**src/rtl/split_head_scheduler.sv**
```systemverilog
// Streams a row-major [ROWS][HEADS*HEAD_DIM] tensor and tags each beat with its head-major
// [HEADS][ROWS][HEAD_DIM] destination address. Optional stall counter: SPLIT_SCHED_PERF_EN.
module split_head_scheduler #(
  parameter int DATA_WIDTH = 8,
  parameter int ROWS       = 128,
  parameter int HEADS      = 12,
  parameter int HEAD_DIM   = 64,
  parameter int BEAT_ELEMS = 16,
  parameter int ROW_W      = 8,
  parameter int ADDR_WIDTH = 16
) (
  input  logic                             clk_p,
  input  logic                             rst_p,
  input  logic                             start,
  input  logic [ROW_W-1:0]                 cfg_rows,
  output logic                             busy,
  output logic                             done,
  input  logic                             in_valid,
  output logic                             in_ready,
  input  logic [DATA_WIDTH*BEAT_ELEMS-1:0] in_data,
  output logic                             out_valid,
  input  logic                             out_ready,
  output logic [DATA_WIDTH*BEAT_ELEMS-1:0] out_data,
  output logic [ADDR_WIDTH-1:0]            out_addr,
  output logic [$clog2(HEADS)-1:0]         out_head,
  output logic                             out_last
`ifdef SPLIT_SCHED_PERF_EN
  ,
  output logic [31:0]                      perf_stall
`endif
);

  // state | meaning
  // IDLE  | waiting for start
  // RUN   | accepting input beats
  // FLUSH | last beat captured, waiting for downstream to take it
  // DONE  | one-cycle done pulse
  typedef enum logic [1:0] {S_IDLE, S_RUN, S_FLUSH, S_DONE} state_t;

  localparam int BPH    = HEAD_DIM / BEAT_ELEMS;
  localparam int BEAT_W = (BPH > 1) ? $clog2(BPH) : 1;
  localparam int HEAD_W = $clog2(HEADS);
  localparam int ROW_W1 = ROW_W + 1;
  localparam logic [ROW_W:0] ROWS_EXT = ROW_W1'(ROWS);

  state_t state_q, state_d;

  logic [BEAT_W-1:0]     beat_q;
  logic [HEAD_W-1:0]     head_q;
  logic [ROW_W-1:0]      row_q;
  logic [ROW_W-1:0]      rows_q;
  logic [ROW_W-1:0]      rows_eff;
  logic [ADDR_WIDTH-1:0] addr_cur;
  logic                  beat_last, head_last, row_last, final_beat;
  logic                  in_fire, start_acc;

  assign start_acc = (state_q == S_IDLE) && start;
  assign in_fire   = in_valid && in_ready;

  assign rows_eff = ((cfg_rows == '0) || ({1'b0, cfg_rows} > ROWS_EXT)) ? ROW_W'(ROWS) : cfg_rows;

  assign beat_last  = (beat_q == BEAT_W'(BPH - 1));
  assign head_last  = (head_q == HEAD_W'(HEADS - 1));
  assign row_last   = (row_q == rows_q - ROW_W'(1));
  assign final_beat = beat_last && head_last && row_last;

  assign addr_cur = ADDR_WIDTH'(head_q) * ADDR_WIDTH'(ROWS * BPH)
                  + ADDR_WIDTH'(row_q) * ADDR_WIDTH'(BPH)
                  + ADDR_WIDTH'(beat_q);

  always_ff @(posedge clk_p or posedge rst_p) begin
    if (rst_p) state_q <= S_IDLE;
    else       state_q <= state_d;
  end

  always_comb begin
    state_d  = state_q;
    busy     = 1'b0;
    done     = 1'b0;
    in_ready = 1'b0;
    case (state_q)
      S_IDLE: if (start) state_d = S_RUN;
      S_RUN: begin
        busy     = 1'b1;
        in_ready = !out_valid || out_ready;
        if (in_valid && in_ready && final_beat) state_d = S_FLUSH;
      end
      S_FLUSH: begin
        busy = 1'b1;
        if (out_valid && out_ready && out_last) state_d = S_DONE;
      end
      S_DONE: begin
        done    = 1'b1;
        state_d = S_IDLE;
      end
      default: state_d = S_IDLE;
    endcase
  end

  always_ff @(posedge clk_p or posedge rst_p) begin
    if (rst_p) begin
      beat_q    <= '0;
      head_q    <= '0;
      row_q     <= '0;
      rows_q    <= '0;
      out_valid <= 1'b0;
      out_last  <= 1'b0;
      out_data  <= '0;
      out_addr  <= '0;
      out_head  <= '0;
    end else begin
      if (start_acc) begin
        rows_q <= rows_eff;
        beat_q <= '0;
        head_q <= '0;
        row_q  <= '0;
      end else if (in_fire) begin
        // input order: beat fastest, then head, then row
        if (final_beat) begin
          beat_q <= '0;
          head_q <= '0;
          row_q  <= '0;
        end else if (!beat_last) begin
          beat_q <= beat_q + BEAT_W'(1);
        end else begin
          beat_q <= '0;
          if (!head_last) begin
            head_q <= head_q + HEAD_W'(1);
          end else begin
            head_q <= '0;
            row_q  <= row_q + ROW_W'(1);
          end
        end
      end

      if (in_fire) begin
        out_data  <= in_data;
        out_addr  <= addr_cur;
        out_head  <= head_q;
        out_valid <= 1'b1;
        out_last  <= final_beat;
      end else if (out_ready) begin
        out_valid <= 1'b0;
      end
    end
  end

`ifdef SPLIT_SCHED_PERF_EN
  always_ff @(posedge clk_p or posedge rst_p) begin
    if (rst_p) begin
      perf_stall <= '0;
    end else if (start_acc) begin
      perf_stall <= '0;
    end else if (busy && out_valid && !out_ready && (perf_stall != '1)) begin
      perf_stall <= perf_stall + 32'd1;
    end
  end
`endif

endmodule

```
**config.mk**
```make
export PLATFORM = ihp-sg13g2
export DESIGN_NAME = split_head_scheduler
export DESIGN_NICKNAME = d
export VERILOG_FILES = /design/src/rtl/split_head_scheduler.sv
export SDC_FILE = /design/constraint.sdc
export NUM_CORES = 1
export LEC_CHECK = 0
export BUFFER_PORTS_ARGS = -buffer_cell sg13g2_buf_2
export CAP_MARGIN = 10
export CORE_MARGIN = 30
export CORE_UTILIZATION = 47
export CTS_BUF_LIST = sg13g2_buf_8
export DETAILED_ROUTE_END_ITERATION = 10
export PLACE_DENSITY = 0.77
export REMOVE_ABC_BUFFERS = 1
export SETUP_SLACK_MARGIN = 0.5
export SLEW_MARGIN = 20
export SYNTH_ARGS = -nofsm -noshare
export SYNTH_HDL_FRONTEND = slang
export SYNTH_SLANG_ARGS = --single-unit
```
**constraint.sdc**
```tcl
create_clock -name clk_p -period 4.2 [get_ports clk_p]
set_clock_uncertainty 0.1 [all_clocks]
set_input_delay 0.21 -clock clk_p [delete_from_list [all_inputs] [get_ports clk_p]]
set_output_delay 0.21 -clock clk_p [all_outputs]
set_load 0.02 [all_outputs]
```
# [Word-level counts from Yosys, hierarchy flattened]
# Index checks and enable logic that the tools add are counted.
[totals] reg_bits=174 latchBits=0 mem_bits_rw=0 rom_bits=0 input_bits=141 out_inout_bits=153 elab_cells=71 n_memories=0
[classes] n_addsub=6 multipliers=0 div_mod_pow=0 order_cmp=1 n_eq_ne=9 n_shift=0 muxes=24 bitwise_logic=0 reduce_logical=21
[ops] cell="8-bit 2-to-1 mux" n=6
[ops] cell="4-bit 2-to-1 mux" n=5
[ops] cell="14-bit by 2-bit adder with 15-bit output" n=1
[ops] cell="13-bit by 10-bit adder with 14-bit output" n=1
[ops] cell="2-bit 2-to-1 mux" n=7
[ops] cell="8-bit by 1-bit adder with 8-bit output (second input constant)" n=1
[ops] cell="8-bit == test" n=1
[ops] cell="8-bit > comparator (second input constant)" n=1
[ops] cell="1-bit logical AND" n=8
[ops] cell="8-bit zero test" n=1
[ops] cell="2-bit one-hot mux with 4 select lines" n=1
[ops] cell="8-bit by 1-bit subtractor with 8-bit output (second input constant)" n=1
[ops] cell="2-bit == test (second input constant)" n=3
[ops] cell="2-bit != test (second input constant)" n=3
[ops] cell="3-bit AND reduction" n=2
[ops] cell="3-bit nonzero test" n=2
[ops] cell="1-bit 2-to-1 mux" n=5
[ops] cell="4-bit by 1-bit adder with 4-bit output (second input constant)" n=1
[ops] cell="4-bit == test (second input constant)" n=1
[ops] cell="2-bit nonzero test" n=2
[ops] cell="2-bit by 1-bit adder with 2-bit output (second input constant)" n=1
[ops] cell="2-bit by 1-bit == test with 1-bit output (second input constant)" n=1
[ops] cell="2-bit zero test" n=1
[ops] cell="1-bit logical OR" n=2
[ops] cell="other kinds (3)" n=3

# [Depth between registers and ports, before layout]
# Gate-level depths: netlist of the first run.
[logic_depth] depth_word=6 depth_mapped=10 mapped_depth_nobuf=6

# [Worst setup path before layout of the first run]
# No wires, ideal clock.
[synth_timing] path_type="reg2reg" from="reg out_valid" to="reg out_addr[1]" setup_ps=119 arrival_ps=1165 required_ps=3981 slack_ps=2816 path_stages_with_launch=7 n_path_buf=2 period_less_slack_ps=1384 path_cell_list="dfrbpq_1 > nor2b_1 > nor3_1 > nand2_1 > buf_1 > buf_1 > mux2_1"
[synth_between] elab_chain_cells=4
[synth_lines] element="start, declared" line="21" rtl="output logic out_valid,"
[synth_lines] element="start signal, assigned" line="106" rtl="out_valid <= 1'b0;"
[synth_lines] element="start signal, assigned" line="140" rtl="out_valid <= 1'b1;"
[synth_lines] element="start signal, assigned" line="143" rtl="out_valid <= 1'b0;"
[synth_lines] element="1-bit zero test" line="85" rtl="in_ready = !out_valid || out_ready;"
[synth_lines] element="1-bit logical OR" line="85"
[synth_lines] element="1-bit 2-to-1 mux" line="81" rtl="case (state_q)"
[synth_lines] element="named net in_ready" line="19" rtl="output logic in_ready,"
[synth_lines] element="1-bit logical AND" line="58" rtl="assign in_fire = in_valid && in_ready;"
[synth_lines] element="end signal, assigned" line="138" rtl="out_addr <= addr_cur;"
[synth_lines] element="end, declared" line="24" rtl="output logic [ADDR_WIDTH-1:0] out_addr,"
# The timed path passes the listed nets, and every way through them passes these cells.
# A chain may end at the register's enable or synchronous reset.

# [Worst setup path after layout of the first run]
[layout_timing] from="reg state_q[0]" to="reg out_data[51]"
[layout_between] elab_chain_cells=3
[layout_lines] element="start, declared" line="46" rtl="state_t state_q, state_d;"
[layout_lines] element="start signal, assigned" line="73" rtl="else state_q <= state_d;"
[layout_lines] element="2-bit by 1-bit == test with 1-bit output" line="81"
[layout_lines] element="1-bit 2-to-1 mux" line="81"
[layout_lines] element="1-bit logical AND" line="58"
[layout_lines] element="end signal, assigned" line="137" rtl="out_data <= in_data;"
[layout_lines] element="end, declared" line="23" rtl="output logic [DATA_WIDTH*BEAT_ELEMS-1:0] out_data,"
# No other way between the ends.

==> qor.yml, run 1 <==
postSynthAreaPerCell_um2: 25.3
fin_nets: 1152
netSwitchingPower_w: 0.00105
slew_headroom: 0.827
r2r_setup_slack_ns: 1.96
ioPinCount: 294
path_clk_slew_ns: 0.03
regArea_um2: 8430
place_congestion: 0.622
drv_fanout: 1
crit_end: "out_data[51]"
vias: 6352
start_util: 0.475
p_comb_frac: 0.165
cts_tree: "done"
nFillCells: 1081
clkPwrFrac: 0.285
cp-start-kind: "register"
fp.dieW_um: 228
yosys_warnings: 1
ys_ff_latch: 172
ir_drop_uv: 2320
cp_slowest_stage_delay_ns: 0.38
num_rows: 44
drt_pass1_iterations: 5
dp_slack_ns: 1.93
fmax_mhz: 446
antenna_left: 0
dieArea_um2: 51800
synth_cell_types: 36
hold_path_class: "input pin to register"
hold_depth: 2
r2r-end: "out_data[51]"
cts_setup_buffers: 0
slowest_stage: "nor2b_1"
cp_cell_sequence: "and3_1 > nor2b_1 > buf_1 > buf_1 > buf_1 > buf_1 > mux2_1"
hold_violations: 0
criticalPathCategory: "register to register"
status: "complete, but fails checks"
cp_common_cell: "buf_1"
port_buffers: 291
final_cells: 1021
rsz0062_at_grt: "no"
critical_path.max_fanout: 8
cts-root-buf: "buf_8"
grt_overflow: 0
drv_slew: 0
drv_cap: 0
grt.total_usage: 0.100
arrival_ns: 2.32
yosysSeqAreaShare: 0.639
die_h_um: 228
detailed_place_hpwl_mm: 27.7
drtIter0Drc: 362
grt_max_degree: 17
cp-startpoint: "state_q[0]"
setup_slack_ns: 1.96
routed_wl_mm: 41.5
reg2reg_depth: 7
finalSetupViolCount: 0
final_common_cell: "buf_2"
syn_to_final_growth_pct: 44.8
core_um2: 27800
synth_top_area_frac: 0.639
wl_per_cell_um: 40.6
htreeDepth: 5
drive_gt1_frac: 0.344
cts_buffer_depth: 3
p_int_w: 0.00378
drc: 0
swShare: 0.218
synth_area_leaders: "dfrbpq_1, mux2_1, nand2_1"
diodes: 0
syn-cell-area_um2: 13200
ctsResizeCount: 0
post-route-util: 0.688
cts_made_buffers: 49
grt_pass1_wl_mm: 56.4
power_density_nw_per_um2: 253
grt_pass1_vias: 6432
worst_slew_pin_slew_ns: 0.433
avgViaCountPerCell: 6.22
multi_input_area_um2: 4220
hold_buffers: 120
fin_crit_sh: 0.533
p_leak_nw: 750
synth_cells: 522
grt_antenna_before_repair: 0
fin_crit_ns: 2.24
synth_top_area_cell: "dfrbpq_1"
violations: "fanout limit"
required_ns: 4.28
final_cell_mix: "buf_2, dfrbpq_1, mux2_1"
clk_latency_ns: 0.30
seqPwrFrac: 0.550
taps: 0
cts_sinks: 172
cp-end-kind: "register"
dp.cells: 829
r2r_start: "state_q[0]"
==> stage by stage <==
step / area [um2] / hold slack (ns) / setup TNS [ns] / total power, W
after floorplan: 12700 / 0.170 / -128.78 / 0.00311
after global placement: 15700 / 0.177 / 0 / 0.00333
after detailed placement: 15700 / 0.187 / 0 / 0.00335
after CTS: 18900 / 0.000237 / 0 / 0.00477
after global routing: 19100 / -0.00274 / 0 / 0.00497
final: 19100 / 0.0220 / 0 / 0.00483
==> cell type report <==
class / instances / area share
inverter: 4 / 0.00180
tie: 2 / 0.000760
clock buffer: 49 / 0.0605
sequential: 172 / 0.441
multi-input combinational: 304 / 0.221
clock inverter: 12 / 0.00342
timing repair buffer: 478 / 0.272
==> cells by family (layout without fill, tap and decap cells) <==
| logic type | after synthesis | after routing | synth area share |
|---|---|---|---|
| multiplexers | 145 | 145 | 0.200 |
| AO/OA/AOI/OAI | 39 | 39 | 0.0300 |
| buffers and inverters | 45 | 543 | 0.0407 |
| flip-flops | 172 | 172 | 0.639 |
| XOR/XNOR | 15 | 15 | 0.0165 |
| other | 1 | 2 | 0.000550 |
| AND/OR/NAND/NOR | 105 | 105 | 0.0736 |
==> worst max-delay path: cells and delay by family, from the launching register on <==
family | cells | cell delay, ns
flops | 1 | 0.30
buf+inv | 4 | 0.93
mux | 1 | 0.21
simple gates | 2 | 0.56
==> sequential cells by signal, indices dropped and copies added, names as in the netlist, 2 cells and up <==
name,count
out_head,4
state_q,2
rows_q,8
row_q,8
beat_q,2
out_data,128
head_q,4
out_addr,14
==> Yosys cell counts, drive strengths merged <==
master,number
nor3,9
and3,1
and4,1
or4,2
a21o,5
a21oi,11
nor2b,5
nor4,9
and2,6
buf,41
inv,4
nor2,5
xnor2,6
nand2,33
o21ai,20
dfrbpq,172
nand3b,1
or2,1
nand3,9
a221oi,3
tielo,1
nand4,7
xor2,9
nand2b,16
mux2,145
==> how the worst min path moves through the flow <==
| stage | end | start | slack, ns |
|---|---|---|---|
| final | out_data[38] | in_data[38] | 0.02 |
| after global routing | out_data[105] | in_data[105] | -0.003 |
| after CTS | out_data[8] | in_data[8] | 0.0002 |
| after detailed placement | out_addr[2] | out_addr[2] | 0.19 |
| after global placement | out_addr[13] | out_addr[13] | 0.18 |
| after floorplan | rows_q[7] | rows_q[7] | 0.17 |
==> metal layers <==
metal   vias up  GRT usage  share of wire  routed length, um
Metal1     2953          -              -                  -
Metal2     3169      0.252           0.53              21900
Metal3      226      0.156           0.43              18000
Metal4        4    0.00484          0.037               1550
Metal5        -          0        0.00019                  8
==> power groups by stage <==
stage	logic [W]	clock network (W)	registers, W
after global placement	0.000677	0	0.00265
after CTS	0.000766	0.00136	0.00265
after global routing	0.000842	0.00145	0.00268
final	0.000795	0.00138	0.00266
after detailed placement	0.000687	0	0.00266
after floorplan	0.000330	0	0.00278
(Power assumes the default switching activity.)
==> run 2, diff against run 1 <==
clock period = 2.2 ns   (was 4.2 ns; I/O delays follow)
==> qor.yml, run 2 (synthesis results as in run 1) <==
largest_register: "out_data"
post-route-util: 0.703
dieArea_um2: 51800
netSwitchingPower_w: 0.00198
criticalPathCategory: "input pin to register"
fin_crit_sh: 0.739
swShare: 0.215
cts-root-buf: "buf_8"
nFillCells: 1053
hold_violations: 0
cp-end-kind: "register"
drv_cap: 0
grt.total_usage: 0.102
worst-path-buf-inv: 5
clk_latency_ns: 0.30
largest_reg_flops: 128
drv_slew: 0
drt_pass1_iterations: 4
finalSetupViolCount: 0
grt_antenna_before_repair: 0
grt_overflow: 0
drtIter0Drc: 334
dp.cells: 846
drv_fanout: 1
cp_cell_sequence: "dlygate4sd3_1 > buf_2 > nand2b_1 > and3_1 > nor2b_1 > buf_4 > buf_2 > buf_2 > mux2_1"
holdWs_ns: 0.0414
cts_tree: "done"
cp_common_cell: "buf_2"
grt_pass1_wl_mm: 57.5
drive_gt1_frac: 0.345
ir_drop_uv: 4610
p_int_w: 0.00724
routed_wl_mm: 41.2
cts_buffer_depth: 3
critical_path.max_fanout: 8
p_leak_nw: 733
fmax_mhz: 615
regArea_um2: 8430
rsz0062_at_grt: "yes"
design_area_um2: 19500
grt_max_degree: 17
required_ns: 2.28
status: "complete, but fails checks"
antenna_left: 0
fin_nets: 1185
slowest_stage: "dlygate4sd3_1"
multi_input_area_um2: 4230
reg_top3: "out_data (128), out_addr (14)"
num_rows: 44
slew_headroom: 0.896
taps: 0
violations: "fanout limit"
cp-start-kind: "input pin"
power_density_nw_per_um2: 472
crit_family: "buffers and inverters"
start_util: 0.475
syn_to_final_growth_pct: 48.0
cts_sinks: 172
final_common_cell: "buf_2"
htreeDepth: 5
cts_made_buffers: 49
p_comb_frac: 0.168
ioPinCount: 294
drc: 0
clkPwrFrac: 0.283
arrival_ns: 1.71
core_um2: 27800
seqPwrFrac: 0.549
die_h_um: 228
fin_crit_ns: 1.63
detailed_place_hpwl_mm: 28.4
port_buffers: 291
wl_per_cell_um: 39.1
fp.dieW_um: 228
diodes: 0
grt_pass1_vias: 6647
final_cells: 1054
avgViaCountPerCell: 6.07
vias: 6393
placed_area_um2: 15900
path_clk_slew_ns: 0.03
cp_slowest_stage_delay_ns: 0.36
hold_path_class: "input pin to register"
final_cell_mix: "buf_2, dfrbpq_1, dlygate4sd3_1"
place_congestion: 0.648
worst_slew_pin_slew_ns: 0.261
[run 2: worst reg2reg max path: cells and delay by family (launching register included)]
kind | cells | stage delay (ns)
DFF | 1 | 0.30
muxes | 1 | 0.20
and+or+nand+nor | 2 | 0.38
buffers and inverters | 3 | 0.51
[run 2: path summary, 6_finish.rpt]
| kind | slack (ns) | endpoint | start | cells after the start |
|---|---|---|---|---|
| worst max-delay path | 0.57 | out_data[37] | out_ready | 9 |
| worst min-delay path | 0.04 | state_q[0] | in_valid | 3 |
| worst max register to register | 0.58 | out_data[37] | state_q[0] | 6 |
| worst min register to register | 0.19 | out_addr[9] | out_addr[9] | 2 |
| max in group asynchronous | 1.16 | out_data[0] | rst_p | 5 |
| min in group asynchronous | 0.07 | out_data[39] | rst_p | 2 |
[run 2: metal layers]
layer	vias up	track usage	part of all wire	wire, um
Metal5	-	0	0.00019	8
Metal4	2	0.000679	0.024	990
Metal3	196	0.158	0.43	17800
Metal2	3161	0.262	0.54	22400
Metal1	3034	-	-	-
[run 2: area by class of cell]
cell class	count	share of cell area
flip-flops and latches	172	0.432
inverters	4	0.00177
tie cells	2	0.000744
clock inverters	12	0.00335
clock buffers	49	0.0592
multi-input cells	304	0.217
repair buffers	511	0.287
[run 2: metrics by stage]
stage	power (W)	TNS [ns]	setup slack [ns]
after global routing	0.00949	0	0.482
after detailed placement	0.00640	0	0.575
after CTS	0.00915	0	0.559
final	0.00922	0	0.574
after global placement	0.00636	0	0.608
after floorplan	0.00594	-587.06	-2.99
[run 2: repair_timing]
item,in CTS,in global routing
hold buffers,145,0
setup endpoints to repair,0,62
hold endpoints to repair,139,0
resized for setup,0,8
setup buffers,0,2
[run 2: power groups by stage]
| stage | Combinational [W] | Clock (W) | Sequential [W] |
|---|---|---|---|
| global route | 0.00164 | 0.00275 | 0.00510 |
| finish | 0.00155 | 0.00261 | 0.00506 |
| detailed placement | 0.00133 | 0 | 0.00507 |
| global placement | 0.00131 | 0 | 0.00506 |
| CTS | 0.00151 | 0.00259 | 0.00504 |
| floorplan | 0.000630 | 0 | 0.00531 |
